This design was run with a modified .lib file in place of the original IHP SG13G2 PDK's. Gate delays, capacitances and power were changed (see the excerpt below), so these are not the results of the original IHP SG13G2. The PDK's .lef, .gds and wire RC files are unchanged.

$ cat src/rtl/booth_mul_sequencer.sv
`default_nettype none
// ============================================================================
// Module      : booth_mul_sequencer
// Description : Operand feeder, done/timeout sequencer and 2-entry result FIFO
//               wrapped around a start/done Booth multiplier core.
// Revision    : 1.0 - initial release
// ============================================================================
module booth_mul_sequencer #(
    parameter int N       = 16,
    parameter int TIMEOUT = 64,
    parameter int DEPTH   = 2
) (
    input  logic           clk,
    input  logic           rst_n,
    input  logic           in_valid,
    output logic           in_ready,
    input  logic [N-1:0]   in_a,
    input  logic [N-1:0]   in_b,
    output logic           mul_start,
    output logic [N-1:0]   mul_multiplicand,
    output logic [N-1:0]   mul_multiplier,
    input  logic [2*N-1:0] mul_product,
    input  logic           mul_done,
    output logic           out_valid,
    input  logic           out_ready,
    output logic [2*N-1:0] out_product,
    output logic           busy,
    output logic           timeout_err
);

    localparam int c_TW = (TIMEOUT > 2) ? $clog2(TIMEOUT) : 1;
    localparam int c_PW = (DEPTH > 1) ? $clog2(DEPTH) : 1;
    localparam int c_CW = c_PW + 1;

    typedef enum logic [1:0] {
        S_IDLE  = 2'd0,
        S_START = 2'd1,
        S_WAIT  = 2'd2
    } state_t;

    state_t            r_state;
    logic              r_ready_en;
    logic [c_TW-1:0]   r_timer;
    logic              r_timeout_err;
    logic              r_mul_start;
    logic [N-1:0]      r_mcand;
    logic [N-1:0]      r_mplier;

    logic [2*N-1:0]    r_mem [DEPTH];
    logic [c_PW-1:0]   r_wr_ptr;
    logic [c_PW-1:0]   r_rd_ptr;
    logic [c_CW-1:0]   r_count;

    logic              w_in_ready;
    logic              w_accept;
    logic              w_done_ok;
    logic              w_timeout;
    logic              w_push;
    logic              w_pop;

    // r_ready_en keeps in_ready low until the first edge after reset release.
    assign w_in_ready = r_ready_en && (r_state == S_IDLE) && (r_count < c_CW'(DEPTH));
    assign w_accept   = in_valid && w_in_ready;
    // A done seen while the timer is still zero may be left over from the last op.
    assign w_done_ok  = (r_state == S_WAIT) && mul_done && (r_timer != '0);
    assign w_timeout  = (r_state == S_WAIT) && !w_done_ok && (r_timer == c_TW'(TIMEOUT - 1));
    assign w_push     = w_done_ok;
    assign w_pop      = (r_count != '0) && out_ready;

    always_ff @(posedge clk or negedge rst_n) begin
        if (!rst_n) begin
            r_state       <= S_IDLE;
            r_ready_en    <= 1'b0;
            r_timer       <= '0;
            r_timeout_err <= 1'b0;
            r_mul_start   <= 1'b0;
            r_mcand       <= '0;
            r_mplier      <= '0;
        end else begin
            r_ready_en  <= 1'b1;
            r_mul_start <= 1'b0;
            case (r_state)
                S_IDLE: begin
                    if (w_accept) begin
                        r_mcand     <= in_a;
                        r_mplier    <= in_b;
                        r_mul_start <= 1'b1;
                        r_state     <= S_START;
                    end
                end
                S_START: begin
                    r_timer <= '0;
                    r_state <= S_WAIT;
                end
                S_WAIT: begin
                    r_timer <= r_timer + c_TW'(1);
                    if (w_done_ok) begin
                        r_state <= S_IDLE;
                    end else if (w_timeout) begin
                        r_timeout_err <= 1'b1;
                        r_state       <= S_IDLE;
                    end
                end
                default: r_state <= S_IDLE;
            endcase
        end
    end

    always_ff @(posedge clk or negedge rst_n) begin
        if (!rst_n) begin
            for (int i = 0; i < DEPTH; i++) begin
                r_mem[i] <= '0;
            end
            r_wr_ptr <= '0;
            r_rd_ptr <= '0;
            r_count  <= '0;
        end else begin
            if (w_push) begin
                r_mem[r_wr_ptr] <= mul_product;
                r_wr_ptr        <= r_wr_ptr + c_PW'(1);
            end
            if (w_pop) begin
                r_rd_ptr <= r_rd_ptr + c_PW'(1);
            end
            case ({w_push, w_pop})
                2'b10:   r_count <= r_count + c_CW'(1);
                2'b01:   r_count <= r_count - c_CW'(1);
                default: r_count <= r_count;
            endcase
        end
    end

    assign in_ready         = w_in_ready;
    assign mul_start        = r_mul_start;
    assign mul_multiplicand = r_mcand;
    assign mul_multiplier   = r_mplier;
    assign out_valid        = (r_count != '0);
    assign out_product      = r_mem[r_rd_ptr];
    assign busy             = (r_state != S_IDLE);
    assign timeout_err      = r_timeout_err;

endmodule
`default_nettype wire

$ cat config.mk
export PLATFORM = ihp-sg13g2
export DESIGN_NAME = booth_mul_sequencer
export DESIGN_NICKNAME = d
export VERILOG_FILES = /design/src/rtl/booth_mul_sequencer.sv
export SDC_FILE = /design/constraint.sdc
export NUM_CORES = 1
export LEC_CHECK = 0
export BUFFER_PORTS_ARGS = -buffer_cell sg13g2_buf_2
export CAP_MARGIN = 10
export CORE_MARGIN = 20
export CORE_UTILIZATION = 41
export CTS_BUF_LIST = sg13g2_buf_2 sg13g2_buf_4 sg13g2_buf_8
export DETAILED_ROUTE_END_ITERATION = 8
export LIB_FILES = /design/modified/sg13g2_stdcell_typ_1p20V_25C.lib
export PLACE_DENSITY = 0.72
export SLEW_MARGIN = 0
export SYNTH_ARGS = -nofsm -noshare
export SYNTH_HDL_FRONTEND = slang
export SYNTH_SLANG_ARGS = --single-unit
export TNS_END_PERCENT = 10
$ cat constraint.sdc
create_clock -name clk -period 2.5 [get_ports clk]
set_clock_uncertainty 0.05 [all_clocks]
set_input_delay 0.375 -clock clk [delete_from_list [all_inputs] [get_ports clk]]
set_output_delay 0.375 -clock clk [all_outputs]
set_load 0.02 [all_outputs]
$ cat ihp-sg13g2_excerpts/config.mk
# Excerpt of ihp-sg13g2/config.mk
# A value set with ?= is a default, which the design's own settings replace.
export DONT_USE_CELLS += \
sg13g2_lgcp_1 \
sg13g2_sighold \
sg13g2_slgcp_1 \
sg13g2_dfrbp_2
export IO_PLACER_V ?= Metal2
export IO_PLACER_H ?= Metal3
export MIN_ROUTING_LAYER    ?= Metal2
export MAX_ROUTING_LAYER    ?= Metal5
$ cat ihp-sg13g2_excerpts/tech.lef
# Excerpt of ihp-sg13g2/lef/sg13g2_tech.lef
LAYER Metal2
  TYPE ROUTING ;
  DIRECTION VERTICAL ;
  PITCH 0.48 ;
  WIDTH 0.20 ;
END Metal2
LAYER Metal3
  TYPE ROUTING ;
  DIRECTION HORIZONTAL ;
  PITCH 0.42 ;
  WIDTH 0.20 ;
END Metal3
LAYER Metal4
  TYPE ROUTING ;
  DIRECTION VERTICAL ;
  PITCH 0.48 ;
  WIDTH 0.20 ;
END Metal4
LAYER Metal5
  TYPE ROUTING ;
  DIRECTION HORIZONTAL ;
  PITCH 0.42 ;
  WIDTH 0.20 ;
END Metal5
# Excerpt of ihp-sg13g2/lef/sg13g2_stdcell.lef
SITE CoreSite
  CLASS CORE ;
  SIZE 0.48 BY 3.78 ;
END CoreSite
$ cat ihp-sg13g2_excerpts/setRC.tcl
# Excerpt of ihp-sg13g2/setRC.tcl
# kohm/um and pF/um, for estimates until the routed wires are extracted.
set_layer_rc -layer Metal2 -resistance 2.53519E-03 -capacitance 1.69121E-04
set_layer_rc -layer Metal3 -resistance 1.54329E-03 -capacitance 1.82832E-04
set_layer_rc -layer Metal4 -resistance 6.31424E-04 -capacitance 1.66454E-04
set_layer_rc -layer Metal5 -resistance 6.84051E-04 -capacitance 8.57431E-05
set_wire_rc -signal -resistance 2.07259E-03 -capacitance 1.73072E-04
set_wire_rc -clock -resistance 2.48603E-03 -capacitance 1.44812E-04
$ cat ihp-sg13g2_excerpts/modified/cells.lib
/* Modified .lib (not the original IHP SG13G2 values) */
/* An excerpt, not the whole library; the values are the modified ones that the flow read. Cells:
   for some kinds of gate, the type with the most total area after synthesis of the first run. It
   also covers part of the worst setup path after layout of the first run. Delay tables are given
   for some arcs of that path, cut to the rows and columns near its slews and loads. Where several
   tables fit an arc's edges, the slowest sets its delay; tables that set no delay on this path are
   left out. The other tables are samples, cut to their first index points. Everything else is left
   out. */
/* /design/modified/sg13g2_stdcell_typ_1p20V_25C.lib (modified) */
library (sg13g2_stdcell_typ_1p20V_25C) {
  delay_model : table_lookup;
  capacitive_load_unit (1,pf);
  leakage_power_unit : "1pW";
  time_unit : "1ns";
  voltage_unit : "1V";
  nom_voltage : 1.2;
  power_lut_template (POWER_7x7ds1) {
    variable_1 : input_transition_time;
    variable_2 : total_output_net_capacitance;
  }
  lu_table_template (TIMING_DELAY_7x7ds1) {
    variable_1 : input_net_transition;
    variable_2 : total_output_net_capacitance;
  }
  power_lut_template (passive_POWER_7x1ds1) {
    variable_1 : input_transition_time;
  }
  cell (sg13g2_a21oi_1) {
    area : 9.072;
    cell_leakage_power : 129.359;
    pin (Y) {
      direction : "output";
      function : "!((A1*A2)+B1)";
    }
    pin (A1) {
      direction : "input";
      capacitance : 0.00388796;
      rise_capacitance : 0.00385184;
      fall_capacitance : 0.00392408;
    }
    pin (A2) {
      direction : "input";
      capacitance : 0.00393384;
      rise_capacitance : 0.00399361;
      fall_capacitance : 0.00387408;
    }
    pin (B1) {
      direction : "input";
      capacitance : 0.00371299;
      rise_capacitance : 0.00380395;
      fall_capacitance : 0.00362205;
    }
  }
  cell (sg13g2_a21oi_2) {
    area : 14.5152;
    pin (Y) {
      direction : "output";
      function : "!((A1*A2)+B1)";
      timing () {
        related_pin : "A2";
        timing_sense : negative_unate;
        timing_type : combinational;
        cell_fall (TIMING_DELAY_7x7ds1) {
          index_1 ("0.174, 0.3294");
          index_2 ("0.001, 0.0468");
          values ( \
            "0.0935675, 0.224186", \
            "0.120193, 0.28174" \
          );
        }
      }
    }
    pin (A1) {
      direction : "input";
      capacitance : 0.00749882;
      rise_capacitance : 0.00742796;
      fall_capacitance : 0.00756967;
    }
    pin (A2) {
      direction : "input";
      capacitance : 0.00784356;
      rise_capacitance : 0.00796105;
      fall_capacitance : 0.00772607;
    }
    pin (B1) {
      direction : "input";
      capacitance : 0.00727574;
      rise_capacitance : 0.00745833;
      fall_capacitance : 0.00709314;
    }
  }
  cell (sg13g2_and4_2) {
    area : 16.3296;
    cell_leakage_power : 310.731;
    pin (X) {
      direction : "output";
      function : "(A*B*C*D)";
      timing () {
        related_pin : "A";
        timing_sense : positive_unate;
        timing_type : combinational;
        cell_rise (TIMING_DELAY_7x7ds1) {
          index_1 ("0.0186, 0.0966");
          index_2 ("0.001, 0.0468, 0.078");
          values ( \
            "0.108125, 0.183751, 0.219648", \
            "0.132412, 0.208203, 0.24433" \
          );
        }
      }
    }
    pin (A) {
      direction : "input";
      capacitance : 0.00249235;
      rise_capacitance : 0.0024832;
      fall_capacitance : 0.00250152;
    }
    pin (B) {
      direction : "input";
      capacitance : 0.00261721;
      rise_capacitance : 0.00265831;
      fall_capacitance : 0.00257612;
    }
    pin (C) {
      direction : "input";
      capacitance : 0.00261491;
      rise_capacitance : 0.00266573;
      fall_capacitance : 0.00256409;
    }
    pin (D) {
      direction : "input";
      capacitance : 0.00262196;
      rise_capacitance : 0.00268266;
      fall_capacitance : 0.00256125;
    }
  }
  cell (sg13g2_buf_1) {
    area : 7.2576;
    pin (X) {
      direction : "output";
      function : "A";
      timing () {
        related_pin : "A";
        timing_sense : positive_unate;
        timing_type : combinational;
        cell_rise (TIMING_DELAY_7x7ds1) {
          index_1 ("0.0966, 0.174");
          index_2 ("0.039, 0.0648, 0.108");
          values ( \
            "0.165872, 0.227633, 0.331121", \
            "0.184335, 0.2462, 0.349549" \
          );
        }
      }
    }
    pin (A) {
      direction : "input";
      capacitance : 0.00310084;
      rise_capacitance : 0.00314104;
      fall_capacitance : 0.00306065;
    }
  }
  cell (sg13g2_buf_16) {
    area : 45.36;
    cell_leakage_power : 2133.5;
    pin (X) {
      direction : "output";
      function : "A";
      internal_power () {
        related_pin : "A";
        rise_power (POWER_7x7ds1) {
          index_1 ("0.0186, 0.0966, 0.174");
          index_2 ("0.001, 0.3744");
          values ( \
            "0.0454134, 0.0505376", \
            "0.0446993, 0.048256", \
            "0.0454268, 0.0474765" \
          );
        }
      }
    }
    pin (A) {
      direction : "input";
      capacitance : 0.0233584;
      rise_capacitance : 0.02375;
      fall_capacitance : 0.0229667;
    }
  }
  cell (sg13g2_dfrbpq_1) {
    area : 48.9888;
    cell_leakage_power : 990.401;
    pin (Q) {
      direction : "output";
      function : "IQ";
      timing () {
        related_pin : "CLK";
        timing_sense : non_unate;
        timing_type : rising_edge;
        cell_fall (TIMING_DELAY_7x7ds1) {
          index_1 ("0.0186, 0.0966");
          index_2 ("0.001, 0.0234, 0.039");
          values ( \
            "0.129599, 0.175659, 0.204734", \
            "0.161191, 0.207357, 0.236547" \
          );
        }
      }
    }
    pin (CLK) {
      direction : "input";
      capacitance : 0.0034344;
      rise_capacitance : 0.00368199;
      fall_capacitance : 0.00314555;
      internal_power () {
        rise_power (passive_POWER_7x1ds1) {
          index_1 ("0.0186, 0.0966, 0.174");
          values ( \
            "0.00883744, 0.0085284, 0.00854952" \
          );
        }
      }
    }
    pin (D) {
      direction : "input";
      capacitance : 0.00176033;
      rise_capacitance : 0.00174782;
      fall_capacitance : 0.00177285;
    }
    pin (RESET_B) {
      direction : "input";
      capacitance : 0.00630746;
      rise_capacitance : 0.00631977;
      fall_capacitance : 0.00629719;
    }
    ff (IQ,IQN) {
      clear : "RESET_B'";
      clocked_on : "CLK";
      next_state : "D";
    }
  }
  cell (sg13g2_inv_1) {
    area : 5.4432;
    cell_leakage_power : 123.486;
    pin (Y) {
      direction : "output";
      function : "!(A)";
      timing () {
        related_pin : "A";
        timing_sense : negative_unate;
        timing_type : combinational;
        cell_rise (TIMING_DELAY_7x7ds1) {
          index_1 ("0.0186, 0.0966, 0.174");
          index_2 ("0.001, 0.0234");
          values ( \
            "0.0187139, 0.0772562", \
            "0.0362484, 0.115915", \
            "0.045008, 0.146537" \
          );
        }
      }
    }
    pin (A) {
      direction : "input";
      capacitance : 0.00306817;
      rise_capacitance : 0.00312354;
      fall_capacitance : 0.00301281;
    }
  }
  cell (sg13g2_mux2_1) {
    area : 18.144;
    cell_leakage_power : 507.458;
    pin (X) {
      direction : "output";
      function : "(!S*A0)+(S*A1)";
      timing () {
        related_pin : "S";
        timing_sense : negative_unate;
        timing_type : combinational;
        when : "(A0 * !A1)";
        cell_fall (TIMING_DELAY_7x7ds1) {
          index_1 ("0.0966, 0.174, 0.3294, 0.6408");
          index_2 ("0.001, 0.0234");
          values ( \
            "0.161672, 0.223717", \
            "0.18167, 0.243604", \
            "0.210355, 0.272377", \
            "0.252312, 0.314357" \
          );
        }
      }
      internal_power () {
        related_pin : "S";
        rise_power (POWER_7x7ds1) {
          index_1 ("0.0186, 0.0966");
          index_2 ("0.001, 0.0234, 0.039");
          values ( \
            "0.00535529, 0.00557985, 0.00559607", \
            "0.0053014, 0.00551457, 0.00554903" \
          );
        }
      }
    }
    pin (A0) {
      direction : "input";
      capacitance : 0.00375374;
      rise_capacitance : 0.00381106;
      fall_capacitance : 0.00369641;
    }
    pin (A1) {
      direction : "input";
      capacitance : 0.00389422;
      rise_capacitance : 0.00395132;
      fall_capacitance : 0.00383713;
    }
    pin (S) {
      direction : "input";
      capacitance : 0.00681792;
      rise_capacitance : 0.0068804;
      fall_capacitance : 0.00675544;
    }
  }
  cell (sg13g2_nand2_1) {
    area : 7.2576;
    cell_leakage_power : 109.682;
    pin (Y) {
      direction : "output";
      function : "!(A*B)";
    }
    pin (A) {
      direction : "input";
      capacitance : 0.00360741;
      rise_capacitance : 0.00365955;
      fall_capacitance : 0.00355528;
    }
    pin (B) {
      direction : "input";
      capacitance : 0.00372265;
      rise_capacitance : 0.00387004;
      fall_capacitance : 0.00357525;
    }
  }
  cell (sg13g2_nand2_2) {
    area : 10.8864;
    pin (Y) {
      direction : "output";
      function : "!(A*B)";
      timing () {
        related_pin : "B";
        timing_sense : negative_unate;
        timing_type : combinational;
        cell_rise (TIMING_DELAY_7x7ds1) {
          index_1 ("0.0966, 0.174, 0.3294");
          index_2 ("0.0468, 0.078, 0.1296");
          values ( \
            "0.136174, 0.181856, 0.255168", \
            "0.171407, 0.221962, 0.297947", \
            "0.226756, 0.289843, 0.377712" \
          );
        }
      }
    }
    pin (A) {
      direction : "input";
      capacitance : 0.00698952;
      rise_capacitance : 0.00710528;
      fall_capacitance : 0.00687379;
    }
    pin (B) {
      direction : "input";
      capacitance : 0.00714141;
      rise_capacitance : 0.00744039;
      fall_capacitance : 0.00684244;
    }
  }
  cell (sg13g2_nor3_1) {
    area : 9.072;
    cell_leakage_power : 216.792;
    pin (Y) {
      direction : "output";
      function : "!(A+B+C)";
    }
    pin (A) {
      direction : "input";
      capacitance : 0.00313142;
      rise_capacitance : 0.00308894;
      fall_capacitance : 0.00317389;
    }
    pin (B) {
      direction : "input";
      capacitance : 0.00314315;
      rise_capacitance : 0.00313316;
      fall_capacitance : 0.00315316;
    }
    pin (C) {
      direction : "input";
      capacitance : 0.00301471;
      rise_capacitance : 0.00309523;
      fall_capacitance : 0.00293419;
    }
  }
  cell (sg13g2_nor4_2) {
    area : 21.7728;
    pin (Y) {
      direction : "output";
      function : "!(A+B+C+D)";
      timing () {
        related_pin : "A";
        timing_sense : negative_unate;
        timing_type : combinational;
        cell_rise (TIMING_DELAY_7x7ds1) {
          index_1 ("0.0186, 0.0966");
          index_2 ("0.001, 0.0468, 0.078");
          values ( \
            "0.11454, 0.397697, 0.587609", \
            "0.14076, 0.424484, 0.615077" \
          );
        }
      }
    }
    pin (A) {
      direction : "input";
      capacitance : 0.00598924;
      rise_capacitance : 0.00592004;
      fall_capacitance : 0.00605842;
    }
    pin (B) {
      direction : "input";
      capacitance : 0.00594585;
      rise_capacitance : 0.0059278;
      fall_capacitance : 0.00596388;
    }
    pin (C) {
      direction : "input";
      capacitance : 0.00589894;
      rise_capacitance : 0.00592816;
      fall_capacitance : 0.00586973;
    }
    pin (D) {
      direction : "input";
      capacitance : 0.00575533;
      rise_capacitance : 0.00594743;
      fall_capacitance : 0.00556323;
    }
  }
  cell (sg13g2_o21ai_1) {
    area : 9.072;
    cell_leakage_power : 235.55;
    pin (Y) {
      direction : "output";
      function : "!((A1+A2)*B1)";
      timing () {
        related_pin : "A1";
        timing_sense : negative_unate;
        timing_type : combinational;
        cell_rise (TIMING_DELAY_7x7ds1) {
          index_1 ("0.0186, 0.0966");
          index_2 ("0.001, 0.0234, 0.039");
          values ( \
            "0.0554784, 0.18561, 0.274717", \
            "0.0791391, 0.212507, 0.301848" \
          );
        }
      }
    }
    pin (A1) {
      direction : "input";
      capacitance : 0.00380985;
      rise_capacitance : 0.00391452;
      fall_capacitance : 0.00370518;
    }
    pin (A2) {
      direction : "input";
      capacitance : 0.00377488;
      rise_capacitance : 0.00398612;
      fall_capacitance : 0.00356364;
    }
    pin (B1) {
      direction : "input";
      capacitance : 0.00362688;
      rise_capacitance : 0.00372857;
      fall_capacitance : 0.00352519;
    }
  }
  cell (sg13g2_or2_1) {
    area : 9.072;
    cell_leakage_power : 181.534;
    pin (X) {
      direction : "output";
      function : "(A+B)";
      timing () {
        related_pin : "A";
        timing_sense : positive_unate;
        timing_type : combinational;
        cell_rise (TIMING_DELAY_7x7ds1) {
          index_1 ("0.0186, 0.0966");
          index_2 ("0.001, 0.0234");
          values ( \
            "0.0360747, 0.0782982", \
            "0.0598595, 0.102418" \
          );
        }
      }
    }
    pin (A) {
      direction : "input";
      capacitance : 0.00298719;
      rise_capacitance : 0.00297575;
      fall_capacitance : 0.00299861;
    }
    pin (B) {
      direction : "input";
      capacitance : 0.00277952;
      rise_capacitance : 0.00284224;
      fall_capacitance : 0.00271678;
    }
  }
  cell (sg13g2_tiehi) {
    area : 7.2576;
    cell_leakage_power : 98.1317;
    pin (L_HI) {
      direction : "output";
      function : "1";
    }
  }
  cell (sg13g2_xor2_1) {
    area : 14.5152;
    cell_leakage_power : 210.691;
    pin (X) {
      direction : "output";
      function : "(A^B)";
      timing () {
        related_pin : "A";
        timing_sense : non_unate;
        timing_type : combinational;
        cell_rise (TIMING_DELAY_7x7ds1) {
          index_1 ("0.0186, 0.0966, 0.174");
          index_2 ("0.001, 0.0234, 0.039");
          values ( \
            "0.0516791, 0.167787, 0.247309", \
            "0.0768588, 0.196915, 0.276696", \
            "0.092268, 0.221434, 0.301883" \
          );
        }
      }
    }
    pin (A) {
      direction : "input";
      capacitance : 0.00637725;
      rise_capacitance : 0.00645315;
      fall_capacitance : 0.00630134;
    }
    pin (B) {
      direction : "input";
      capacitance : 0.00570053;
      rise_capacitance : 0.00579061;
      fall_capacitance : 0.00561044;
    }
  }
}
Results with the modified .lib:
# Word level (Yosys, flattened, before mapping)
# Cells that the tools add are included.
# totals
inputBits	69
elab_cells	64
ff_bits	111
# op_classes
n_mux	14
reduce_logical	19
magnitude_cmp	4
n_eq_ne	7
bitwise_logic	3
add_sub_neg	5
# op_table
op	n
two-way mux 32 bit	4
bitwise mux 64 bit	1
demux 32 bit (select 1 bit)	1
one-hot mux 6 bit (2 select lines)	1
logical AND 1 bit	9
nonzero test 2 bit	4
adder 6 x 1 -> 6 bit (second input constant)	1
equality test 6 bit (second input constant)	1
two-way mux 2 bit	3
one-hot mux 2 bit (3 select lines)	1
nonzero test 6 bit	1
equality test 2 x 1 -> 1 bit (second input constant)	2
equality test 2 bit (second input constant)	2
>= comparator 2 bit (second input constant)	2
inverter 1 -> 2 bit	2
one-hot mux 2 bit (2 select lines)	1
AND reduction 2 bit	2
!= test 3 bit (second input constant)	1
AND reduction 3 bit	1
adder 1 bit (second input constant)	2
adder 2 x 1 -> 2 bit (second input constant)	1
logical NOT 2 bit	1
less-than comparator 2 x 1 -> 1 bit (second input constant)	1
less-than comparator 2 bit (second input constant)	1
other kinds (5)	6

# Logic depth before layout (Yosys ltp)
# Gate-level depths: netlist of the first run.
# depth
word_depth	9
depth_mapped	7

# Least setup slack after synthesis of the first run
# No wires, ideal clock.
# synth_path
kind	input -> register
start	input mul_done
end	register r_mem[34] (netlist name)
stages	6
t_arrival_ps	1136
setup_slack_ps	1212
required_time_ps	2348
setup_time_ps	102
n_path_buf	2
path_cell_list	nand3b_1 > a21oi_2 > nor2b_2 > buf_8 > buf_16 > mux2_1
# synth_between
elab_chain_cells	2
# synth_rtl
element	line_no	text
start: declaration	23	input logic mul_done,
logical AND 1 bit (2 in series)	65	assign w_done_ok = (r_state == S_WAIT) && mul_done && (r_timer != '0);
end signal: indexed assignment	119	r_mem[r_wr_ptr] <= mul_product;
end: declaration	49	logic [2*N-1:0] r_mem [DEPTH];
# Every way passes these cells.
# A chain may end at the register's enable or synchronous reset.

# Worst setup path after layout of the first run
# layout_path
start	register r_timer[1]
end	register r_mem[23] (netlist name)
# layout_between
elab_chain_cells	2
# layout_rtl
element	line_no	text
start: declaration	43	logic [c_TW-1:0] r_timer;
start signal: assignment	96	r_timer <= r_timer + c_TW'(1);
nonzero test 6 bit	65	
logical AND 1 bit	65	
# Every way passes these cells.

# Cells and area after synthesis of the first run, for the excerpt's cell types
# synth_cell_usage
lib_cell	n	total_area_um2
dfrbpq_1	111	5437.8
mux2_1	127	2304.3
buf_16	3	136.1
nand2_1	12	87.1
o21ai_1	9	81.6
inv_1	11	59.9
a21oi_1	6	54.4
nor3_1	5	45.4
buf_1	6	43.5
xor2_1	2	29.0
nor4_2	1	21.8
or2_1	2	18.1
and4_2	1	16.3
a21oi_2	1	14.5
nand2_2	1	10.9
tiehi	1	7.3
other types (13)	30	384.7
all cells	329	8752.7

# Slew, load and delay along the final worst setup path of the first run
# With extracted wires. A load is pins plus wire; the timer also models wire resistance, so a delay can differ from the table's value at that load.
# layout_path_start
kind	register -> register
launch_clock_arrival_ns	0.2150
# layout_path_arcs
lib_cell	arc	edge_in_out	wire_delay_in_ns	in_slew_ns	fanout	output_load_pF	arc_delay_ns	t_out_ns
dfrbpq_1	CLK to Q	rise to fall	0.0000	0.0312	8	0.0355	0.2032	0.4182
nor4_2	A to Y	fall to rise	0.0003	0.0958	2	0.0139	0.2201	0.6386
a21oi_2	A2 to Y	rise to fall	0.0001	0.1803	7	0.0414	0.2104	0.8491
nand2_2	B to Y	fall to rise	0.0010	0.1634	7	0.0478	0.1679	1.0180
buf_2	A to X	rise to rise	0.0005	0.1310	7	0.0562	0.1624	1.1809
buf_1	A to X	rise to rise	0.0008	0.1045	8	0.0656	0.2309	1.4126
mux2_1	S to X	rise to fall	0.0012	0.2331	1	0.0048	0.2030	1.6167
# layout_capture
t_arrival_ns	1.6168
required_time_ns	2.5706
setup_slack_ns	0.9539

Results with the modified .lib:
==> PnR_summary.wiki, run 1 <==
{| class="wikitable"
! Metric !! Value
|-
| Result of the run || finished with violations
|-
| Violations in the final reports || fanout limit
|-
| Number of buffers created by CTS || 17
|-
| Well-tap cell count || 0
|-
| Most frequent cell after synthesis || sg13g2_mux2_1
|-
| Accumulated negative setup slack || 0 ns
|-
| Post-route standard cell area excluding fillers || 10400 um2
|-
| First-pass GRT wire length || 23500 um
|-
| Weighted congestion reported at the end of routability-driven placement || 0.583
|-
| Worst path required time || 2.57 ns
|-
| Routed WL per cell || 30.5 um
|-
| Kind of cell with the highest combined delay on the critical path || simple AND/OR/NAND/NOR gates
|-
| Worst setup slack after layout || 0.954 ns
|-
| Worst Hold Depth || 1
|-
| Die Width || 186 um
|-
| Area enclosed by the die boundary || 34600 um2
|-
| Hold Buf Count CTS || 0
|-
| Ratio of total power to cell area || 540 nW/um2
|-
| Sequential element share of the synthesized area || 62.1%
|-
| Bufs on Longest Clock Path || 2
|-
| Most frequently used flop master after synthesis || sg13g2_dfrbpq_1
|-
| TritonCTS clock tree || done
|-
| Minimum clock period || 1.55 ns
|-
| Most common library cells after synthesis || 127 x sg13g2_mux2_1, 111 x sg13g2_dfrbpq_1, 12 x sg13g2_nand2_1, 11 x sg13g2_inv_1
|-
| Pre-CTS setup slack || 0.767 ns
|-
| Setup-violating endpoint count in the final report || 0
|-
| Placed instance area || 9950 um2
|-
| Count of placed standard cells including taps || 487
|-
| Number of buffer and inverter instances along the worst setup path || 2
|-
| Highest attainable clock frequency || 647 MHz
|-
| Arrival time reported for the critical path endpoint || 1.62 ns
|-
| Number of instances in the synthesized netlist || 329
|-
| R2R cell count || 6
|-
| Fraction of post-synthesis cell area in the top cell type by area || 62.1%
|-
| Vias after detailed routing || 2945
|-
| Class of the most critical hold timing path || reg2reg
|-
| # clock sinks || 111
|-
| Port Buf Inserts || 137
|-
| Synth area leaders || sg13g2_dfrbpq_1 62%, sg13g2_mux2_1 26%, sg13g2_buf_16 1.6%
|-
| Fraction of layout instances using a drive strength above 1 || 32.9%
|-
| Max incr delay on CP || 0.23 ns
|-
| Final antenna-violating net count || 0
|-
| Detailed Route Iter0 Violations || 87
|-
| Syn_nets || 398
|-
| Overall routing resource usage || 6.04%
|-
| DIE HEIGHT || 186 um
|-
| Seq cells post-synth || 111
|-
| Layout overhead on the synthesized area || 18.4%
|-
| Cell type of the slowest stage on the worst timing path || sg13g2_buf_1
|-
| Maximum fanout along the worst path || 8
|-
| Yosys warnings || 1
|-
| Count of maximum capacitance violations || 0
|-
| Critical path cell sequence || nor4_2 > a21oi_2 > nand2_2 > buf_2 > buf_1 > mux2_1
|-
| Clock root buffer || sg13g2_buf_8
|-
| Share of the clock period used by the worst path after layout || 61.8%
|-
| Stages on the worst setup path || 6
|-
| Leakage power || 1200 nW
|-
| Cell taking the most area after synthesis || sg13g2_dfrbpq_1
|-
| Pin count of the biggest net entering global routing || 17
|-
| Setup repair after global routing missed its margin || false
|-
| Cell area after synthesis || 8750 um2
|-
| Wirelength, routed || 15400 um
|-
| Clock insertion delay at the later pin of the skew report || 0.22 ns
|-
| Router iterations before antenna repair || 5
|-
| Placed wire-length estimate || 12500 um
|-
| Post-layout nets || 575
|-
| Ratio of routed vias to standard cells || 5.83
|-
| Total number of placement rows || 37
|-
| Number of buffers inserted to repair setup after CTS || 0
|-
| Slew HR || 87.4%
|-
| Final count of pins violating max slew || 0
|-
| Clock-pin slew reported for the worst setup and hold paths after clock tree synthesis || 0.03 ns
|-
| Endpoint class of the critical path || flop
|-
| Number of antenna violations at the first check in global routing || 0
|-
| Top Ports || 138
|-
| Depth of the CTS H-tree || 4
|-
| Class of the most critical setup path || reg2reg
|-
| Residual DRC || 0
|-
| Count of antenna diodes in the layout || 0
|-
| Worst vdd ir || 0.00537 V
|-
| Non-filler cells in the finished layout || 505
|-
| Final hold viol count || 0
|-
| Count of unique library cells instantiated by Yosys || 29
|-
| Vias in the first global route || 3442
|-
| Tot Pwr || 5.60 mW
|-
| Tightest Pin Transition || 0.316 ns
|-
| Startpoint types || flop
|-
| CTS-repair resized insts || 0
|-
| Sum of overflow across all layers after global routing || 0
|-
| Per-instance average area after synthesis || 26.6 um2
|-
| Starting density of the core || 42.9%
|-
| Pins over their fanout limit || 1
|-
| Core ar. || 20400 um2
|}
## cell usage in the layout, fill, tap and decap left out, types with 2 or more instances in the layout
master           instances
sg13g2_or2_1             2
sg13g2_mux2_1          127
sg13g2_buf_8            17
sg13g2_nand2b_1          2
sg13g2_inv_1            11
sg13g2_o21ai_1           9
sg13g2_nand3_1           9
sg13g2_mux2_2            2
sg13g2_nor2_1            2
sg13g2_a21oi_1           6
sg13g2_buf_1            35
sg13g2_nor3_1            5
sg13g2_xor2_1            2
sg13g2_nand2_1          12
sg13g2_buf_2           142
sg13g2_dfrbpq_1        111
## state kept, by name (all words and copies together), names as in the netlist
register	cells
r_mem	64
mul_multiplicand	16
mul_multiplier	16
r_timer	6
r_count	2
r_state	2
mul_start	1
r_rd_ptr	1
r_ready_en	1
r_wr_ptr	1
timeout_err	1
## area by class of cell
cell class / instances / area (um2)
fill: 1119 / 10000
inverter: 11 / 59.9
multi-input combinational: 188 / 2910
tie: 1 / 7.26
sequential: 111 / 5440
clock buffer: 18 / 410
timing repair buffer: 176 / 1530
## through the flow
step	util (%)	hold slack, ns
6_report	50.8	0.192
3_5_place_dp	48.8	0.187
4_1_cts	50.8	0.195
2_1_floorplan	-	0.196
5_1_grt	50.8	0.200
3_3_place_gp	48.8	0.185
## report_power, final
part           total (mW)  internal [mW]  switching [mW]
clock               0.788          0.313           0.474
sequential           3.16           2.81           0.346
combinational        1.65          0.653            1.00
total                5.60           3.78            1.82
## final timing paths
check	from	to	slack, ns
max	r_timer[1]	r_mem[23]	0.95
min	timeout_err	timeout_err	0.19
max reg2reg	r_timer[1]	r_mem[23]	0.95
min reg2reg	timeout_err	timeout_err	0.19
max in group asynchronous	rst_n	mul_multiplier[4]	1.39
min in group asynchronous	rst_n	r_mem[34]	0.31
## layer usage
layer	part of all wire, %	up-vias	wire, um	global-route usage (%)
Metal1	-	1600	-	-
Metal2	51	1343	7880	13.9
Metal3	49	2	7510	10.6
Metal4	0.12	0	19	0
Metal5	0	-	0	0
## logic make-up after synthesis
kind of cell           Yosys count  synth area share [%]
multiplexers                   129                  26.8
flip-flops                     111                  62.1
buffers and inverters           29                  4.52
AO/OA/AOI/OAI                   17                  1.89
XOR/XNOR                         3                 0.498
other                            1                0.0829
AND/OR/NAND/NOR                 39                  4.10
Note: power is estimated with default switching activity, not from simulation.
==> run 2: changes to the inputs <==
--- a/config.mk
+++ b/config.mk
@@ -12,7 +12,7 @@
 export CTS_BUF_LIST = sg13g2_buf_2 sg13g2_buf_4 sg13g2_buf_8
 export DETAILED_ROUTE_END_ITERATION = 8
 export LIB_FILES = /design/modified/sg13g2_stdcell_typ_1p20V_25C.lib
-export PLACE_DENSITY = 0.72
+export PLACE_DENSITY = 0.74
 export SLEW_MARGIN = 0
 export SYNTH_ARGS = -nofsm -noshare
 export SYNTH_HDL_FRONTEND = slang
==> constraint.sdc (replaced) <==
create_clock -name clk -period 1.3 [get_ports clk]
set_clock_uncertainty 0.05 [all_clocks]
set_input_delay 0.195 -clock clk [delete_from_list [all_inputs] [get_ports clk]]
set_output_delay 0.195 -clock clk [all_outputs]
set_load 0.02 [all_outputs]
Results with the modified .lib:
==> run 2 against run 1 <==
The flow still finishes with violations (fanout limit). Cell count grew 1.8%. Non-clock buffer count rose by 9. Clock power is 93% higher. Die area did not move. Hold slack lost 0.099 ns. Fmax is 29% higher. Critical path type unchanged.
==> PnR_summary.wiki, run 2 (same netlist as run 1, synthesis figures left out) <==
{| class="wikitable"
! Metric !! Value
|-
| Detailed Route Iter0 Violations || 74
|-
| DIE HEIGHT || 186 um
|-
| Ratio of routed vias to standard cells || 5.86
|-
| Bufs on Longest Clock Path || 2
|-
| Hold path startpoint || in_valid
|-
| Leakage power || 1200 nW
|-
| Number of buffer and inverter instances along the worst setup path || 2
|-
| Vias in the first global route || 3432
|-
| Tightest Pin Transition || 0.231 ns
|-
| Setup repair after global routing missed its margin || false
|-
| Most frequent standard cell in the layout excluding fill and tap cells || sg13g2_buf_2
|-
| Final standard cell utilization of the core || 51.5%
|-
| Final count of pins violating max slew || 0
|-
| Layout overhead on the synthesized area || 20.1%
|-
| Endpoint class of the critical path || flop
|-
| Count of placed standard cells including taps || 496
|-
| Max incr delay on CP || 0.20 ns
|-
| Number of buffers inserted to repair setup after CTS || 0
|-
| Maximum fanout along the worst path || 5
|-
| Fraction of layout instances using a drive strength above 1 || 35.6%
|-
| Vias after detailed routing || 3010
|-
| Area enclosed by the die boundary || 34600 um2
|-
| Startpoint types || flop
|-
| Count of antenna diodes in the layout || 0
|-
| TritonCTS clock tree || done
|-
| Worst vdd ir || 0.00725 V
|-
| Weighted congestion reported at the end of routability-driven placement || 0.581
|-
| Slew HR || 90.8%
|-
| Count of maximum capacitance violations || 0
|-
| Kind of cell with the highest combined delay on the critical path || simple AND/OR/NAND/NOR gates
|-
| Sum of overflow across all layers after global routing || 0
|-
| Hold Buf Count CTS || 0
|-
| Total number of placement rows || 37
|-
| Depth of the CTS H-tree || 4
|-
| Wirelength, routed || 16100 um
|-
| Worst path required time || 1.37 ns
|-
| Minimum clock period || 1.20 ns
|-
| Port Buf Inserts || 137
|-
| Critical path origin || r_timer[1]
|-
| Most flop-heavy register || r_mem
|-
| Top Ports || 138
|-
| Clock root buffer || sg13g2_buf_8
|-
| # clock sinks || 111
|-
| Router iterations before antenna repair || 4
|-
| Pins over their fanout limit || 1
|-
| Placed wire-length estimate || 13000 um
|-
| Cell type of the slowest stage on the worst timing path || sg13g2_nor4_2
|-
| Violations in the final reports || fanout limit
|-
| Setup-violating endpoint count in the final report || 0
|-
| Accumulated negative setup slack || 0 ns
|-
| Pin count of the biggest net entering global routing || 17
|-
| Starting density of the core || 42.9%
|-
| Die Width || 186 um
|-
| Overall routing resource usage || 6.34%
|-
| Final hold viol count || 0
|-
| Class of the most critical hold timing path || in2reg
|-
| Max FFs per register || 64
|-
| CTS-repair resized insts || 0
|-
| First-pass GRT wire length || 24200 um
|-
| Result of the run || finished with violations
|-
| Arrival time reported for the critical path endpoint || 1.26 ns
|-
| Ratio of total power to cell area || 1030 nW/um2
|-
| Number of antenna violations at the first check in global routing || 0
|-
| Highest attainable clock frequency || 835 MHz
|-
| Final-layout fill cell count || 1081
|-
| Routed WL per cell || 31.3 um
|-
| Final antenna-violating net count || 0
|-
| Non-filler cells in the finished layout || 514
|-
| Well-tap cell count || 0
|-
| Residual DRC || 0
|-
| Clock insertion delay at the later pin of the skew report || 0.21 ns
|-
| Worst reg2reg startpoint || r_timer[1]
|-
| Critical path cell sequence || nor4_2 > a21oi_2 > nand2_2 > buf_2 > buf_1 > mux2_1
|-
| Clock-pin slew reported for the worst setup and hold paths after clock tree synthesis || 0.03 ns
|-
| Number of buffers created by CTS || 17
|-
| Most frequent cells in the layout || 154 x sg13g2_buf_2, 127 x sg13g2_mux2_1, 111 x sg13g2_dfrbpq_1
|-
| Class of the most critical setup path || reg2reg
|-
| Share of the clock period used by the worst path after layout || 92.1%
|-
| Post-layout nets || 584
|-
| Core ar. || 20400 um2
|}
-- run 2: worst reg2reg max path: stages (launching register included) --
cell and delay [ns]:
sg13g2_dfrbpq_1 0.15, sg13g2_nor4_2 0.20, sg13g2_a21oi_2 0.16, sg13g2_nand2_2 0.08
sg13g2_buf_2 0.11, sg13g2_buf_1 0.16, sg13g2_mux2_1 0.19
-- run 2: path summary, 6_finish.rpt --
check / cells after the start / slack [ns] / to
min reg2reg: 1 / 0.19 / timeout_err
min in group asynchronous: 1 / 0.14 / r_mem[36]
max reg2reg: 6 / 0.10 / r_mem[7]
max: 6 / 0.10 / r_mem[7]
min: 3 / 0.09 / r_state[0]
max in group asynchronous: 3 / 0.63 / r_mem[60]
-- run 2: layout make-up --
| cell class | count | area (um2) | area share, % |
|---|---|---|---|
| sequential | 111 | 5440 | 51.7 |
| multi-input combinational | 188 | 2910 | 27.7 |
| timing repair buffer | 185 | 1680 | 16.0 |
| clock buffer | 18 | 410 | 3.90 |
| inverter | 11 | 59.9 | 0.570 |
| tie | 1 | 7.26 | 0.0690 |
-- run 2: per-stage QoR --
stage	power, mW	hold slack (ns)	instance area, um2	setup WS [ns]
finish	10.8	0.0926	10500	0.102
global route	11.5	0.0671	10500	0.0419
CTS	11.0	0.0714	10500	0.00376
detailed placement	9.42	0.189	10100	0.0802
global placement	9.32	0.186	10100	0.0933
floorplan	8.09	0.196	8750	0.0625
-- run 2: power by group --
group          total (mW)  internal (mW)  switching (mW)
Sequential           6.06           5.40           0.660
Combinational        3.26           1.29            1.97
Clock                1.52          0.602           0.913
Total                10.8           7.29            3.54
-- run 2: per-layer routing --
| metal | GRT usage [%] | wire [um] | vias up |
|---|---|---|---|
| Metal1 | - | - | 1620 |
| Metal2 | 14.9 | 8320 | 1370 |
| Metal3 | 10.9 | 7690 | 20 |
| Metal4 | 0 | 70 | 0 |
| Metal5 | 0 | 0 | - |
==> run 3: changes to the inputs <==
--- a/config.mk
+++ b/config.mk
@@ -13,6 +13,7 @@
 export DETAILED_ROUTE_END_ITERATION = 8
 export LIB_FILES = /design/modified/sg13g2_stdcell_typ_1p20V_25C.lib
 export PLACE_DENSITY = 0.74
+export RECOVER_POWER = 50
 export SLEW_MARGIN = 0
 export SYNTH_ARGS = -nofsm -noshare
 export SYNTH_HDL_FRONTEND = slang
Results with the modified .lib:
==> run 3 against run 2 <==
The run still ends with fanout limit unresolved. Fmax shrank 0.28%. Die area is the same. Clock-buffer cell count is the same. Wire length grew 0.11%. Critical path depth is the same. Critical path type unchanged. Critical endpoint unchanged. Largest cell class unchanged. Largest power group unchanged. Highest routed layer unchanged.
==> PnR_summary.wiki, run 3 (same netlist as run 1, synthesis figures left out) <==
{| class="wikitable"
! Metric !! Value
|-
| Hold Buf Count CTS || 0
|-
| Sequential cell fraction of total power || 56.2%
|-
| Leakage power || 1200 nW
|-
| Final antenna-violating net count || 0
|-
| Tightest Pin Transition || 0.232 ns
|-
| Wirelength, routed || 16100 um
|-
| Clock root buffer || sg13g2_buf_8
|-
| Highest attainable clock frequency || 833 MHz
|-
| Class of the most critical setup path || reg2reg
|-
| Arrival time reported for the critical path endpoint || 1.27 ns
|-
| Final count of pins violating max slew || 0
|-
| Slew HR || 90.7%
|-
| Max incr delay on CP || 0.20 ns
|-
| Proportion of power drawn by the clock network || 14.1%
|-
| Total number of placement rows || 37
|-
| Int Pwr || 7.23 mW
|-
| Sum of overflow across all layers after global routing || 0
|-
| Critical path cell sequence || nor4_2 > a21oi_2 > nand2_2 > buf_2 > buf_1 > mux2_1
|-
| # clock sinks || 111
|-
| Count of placed standard cells including taps || 496
|-
| First-pass GRT wire length || 24200 um
|-
| Core ar. || 20400 um2
|-
| Bufs on Longest Clock Path || 2
|-
| Layout overhead on the synthesized area || 19.3%
|-
| Port Buf Inserts || 137
|-
| Most frequent cells in the layout || 127 x sg13g2_mux2_1, 115 x sg13g2_buf_2, 111 x sg13g2_dfrbpq_1
|-
| Number of antenna violations at the first check in global routing || 0
|-
| Post-route standard cell area excluding fillers || 10400 um2
|-
| Placed wire-length estimate || 13000 um
|-
| Number of buffers created by CTS || 17
|-
| Kind of cell with the highest combined delay on the critical path || simple AND/OR/NAND/NOR gates
|-
| Number of buffer and inverter instances along the worst setup path || 2
|-
| Clock insertion delay at the later pin of the skew report || 0.22 ns
|-
| Final hold viol count || 0
|-
| Vias after detailed routing || 3010
|-
| Max FFs per register || 64
|-
| Accumulated negative setup slack || 0 ns
|-
| Share of the clock period used by the worst path after layout || 92.4%
|-
| Top Ports || 138
|-
| Most flop-heavy register || r_mem
|-
| Startpoint types || flop
|-
| Net switching fraction of the power || 32.8%
|-
| Router iterations before antenna repair || 4
|-
| Setup repair after global routing missed its margin || false
|-
| Cell type of the slowest stage on the worst timing path || sg13g2_nor4_2
|-
| Final-layout fill cell count || 1095
|-
| Weighted congestion reported at the end of routability-driven placement || 0.581
|-
| Net switching power || 3.53 mW
|-
| Count of maximum capacitance violations || 0
|-
| Ratio of total power to cell area || 1030 nW/um2
|-
| Pin count of the biggest net entering global routing || 17
|-
| Clock-pin slew reported for the worst setup and hold paths after clock tree synthesis || 0.03 ns
|-
| Detailed Route Iter0 Violations || 74
|-
| Fraction of layout instances using a drive strength above 1 || 28.0%
|-
| Die Width || 186 um
|-
| Starting density of the core || 42.9%
|-
| Minimum clock period || 1.20 ns
|-
| Part of the power in combinational logic || 29.7%
|-
| Setup-violating endpoint count in the final report || 0
|-
| Post-layout nets || 584
|-
| Pins over their fanout limit || 1
|-
| Endpoint class of the critical path || flop
|-
| Area enclosed by the die boundary || 34600 um2
|-
| Ratio of routed vias to standard cells || 5.86
|-
| Violations in the final reports || fanout limit
|-
| Worst vdd ir || 0.00780 V
|-
| Depth of the CTS H-tree || 4
|-
| Result of the run || finished with violations
|-
| Non-filler cells in the finished layout || 514
|-
| Class of the most critical hold timing path || in2reg
|-
| TritonCTS clock tree || done
|-
| Routed WL per cell || 31.3 um
|-
| Vias in the first global route || 3432
|-
| DIE HEIGHT || 186 um
|-
| Residual DRC || 0
|-
| Placed instance area || 10100 um2
|-
| Count of antenna diodes in the layout || 0
|-
| Maximum fanout along the worst path || 5
|-
| Worst path required time || 1.37 ns
|-
| Most frequent standard cell in the layout excluding fill and tap cells || sg13g2_mux2_1
|-
| Well-tap cell count || 0
|-
| Number of buffers inserted to repair setup after CTS || 0
|-
| Overall routing resource usage || 6.34%
|}
-- run 3: tightest hold or removal path, delay by kind of cell --
kind / cells / cell delay, ns
buffers and inverters: 2 / 0.08
and+or+nand+nor: 1 / 0.05
-- run 3: area by class of cell --
class                      count  area, um2  area share (%)
inverter                      11       59.9           0.574
timing repair buffer         185       1610            15.5
tie                            1       7.26          0.0695
multi-input combinational    188       2910            27.9
clock buffer                  18        410            3.93
sequential                   111       5440            52.1
-- run 3: final timing paths --
check | slack [ns] | cells after the start | startpoint | endpoint
max | 0.1 | 6 | r_timer[1] | r_mem[7]
min | 0.09 | 3 | in_valid | r_state[0]
max reg2reg | 0.1 | 6 | r_timer[1] | r_mem[7]
min reg2reg | 0.19 | 1 | timeout_err | timeout_err
max in group asynchronous | 0.48 | 3 | rst_n | r_mem[60]
min in group asynchronous | 0.20 | 1 | rst_n | r_mem[36]
-- run 3: metrics by stage --
stage / hold WS (ns) / setup WS (ns) / power (mW) / utilization (%)
floorplan: 0.196 / 0.0625 / 8.09 / -
global placement: 0.186 / 0.0933 / 9.32 / 49.5
detailed placement: 0.189 / 0.0802 / 9.42 / 49.5
CTS: 0.0714 / 0.00376 / 11.0 / 51.5
global route: 0.0671 / 0.0419 / 11.4 / 51.2
finish: 0.0925 / 0.0989 / 10.8 / 51.2
-- run 3: what timing repair did --
item	in CTS	in global routing
setup endpoints to repair	0	23
gates resized for setup	0	3
endpoints found under the hold margin	0	0
-- run 3: per-layer routing --
layer / wire length (um) / vias to the layer above / track usage (%) / share of wire (%)
Metal1: - / 1621 / - / -
Metal2: 8290 / 1364 / 14.9 / 52
Metal3: 7720 / 25 / 10.9 / 48
Metal4: 80 / 0 / 0 / 0.50
Metal5: 0 / - / 0 / 0
-- run 3: power groups by stage --
stage / sequential (mW) / clock [mW] / combinational, mW
finish: 6.06 / 1.52 / 3.19
global route: 6.19 / 1.69 / 3.52
global placement: 6.07 / 0 / 3.25
detailed placement: 6.11 / 0 / 3.32
floorplan: 6.20 / 0 / 1.89
CTS: 6.08 / 1.56 / 3.33
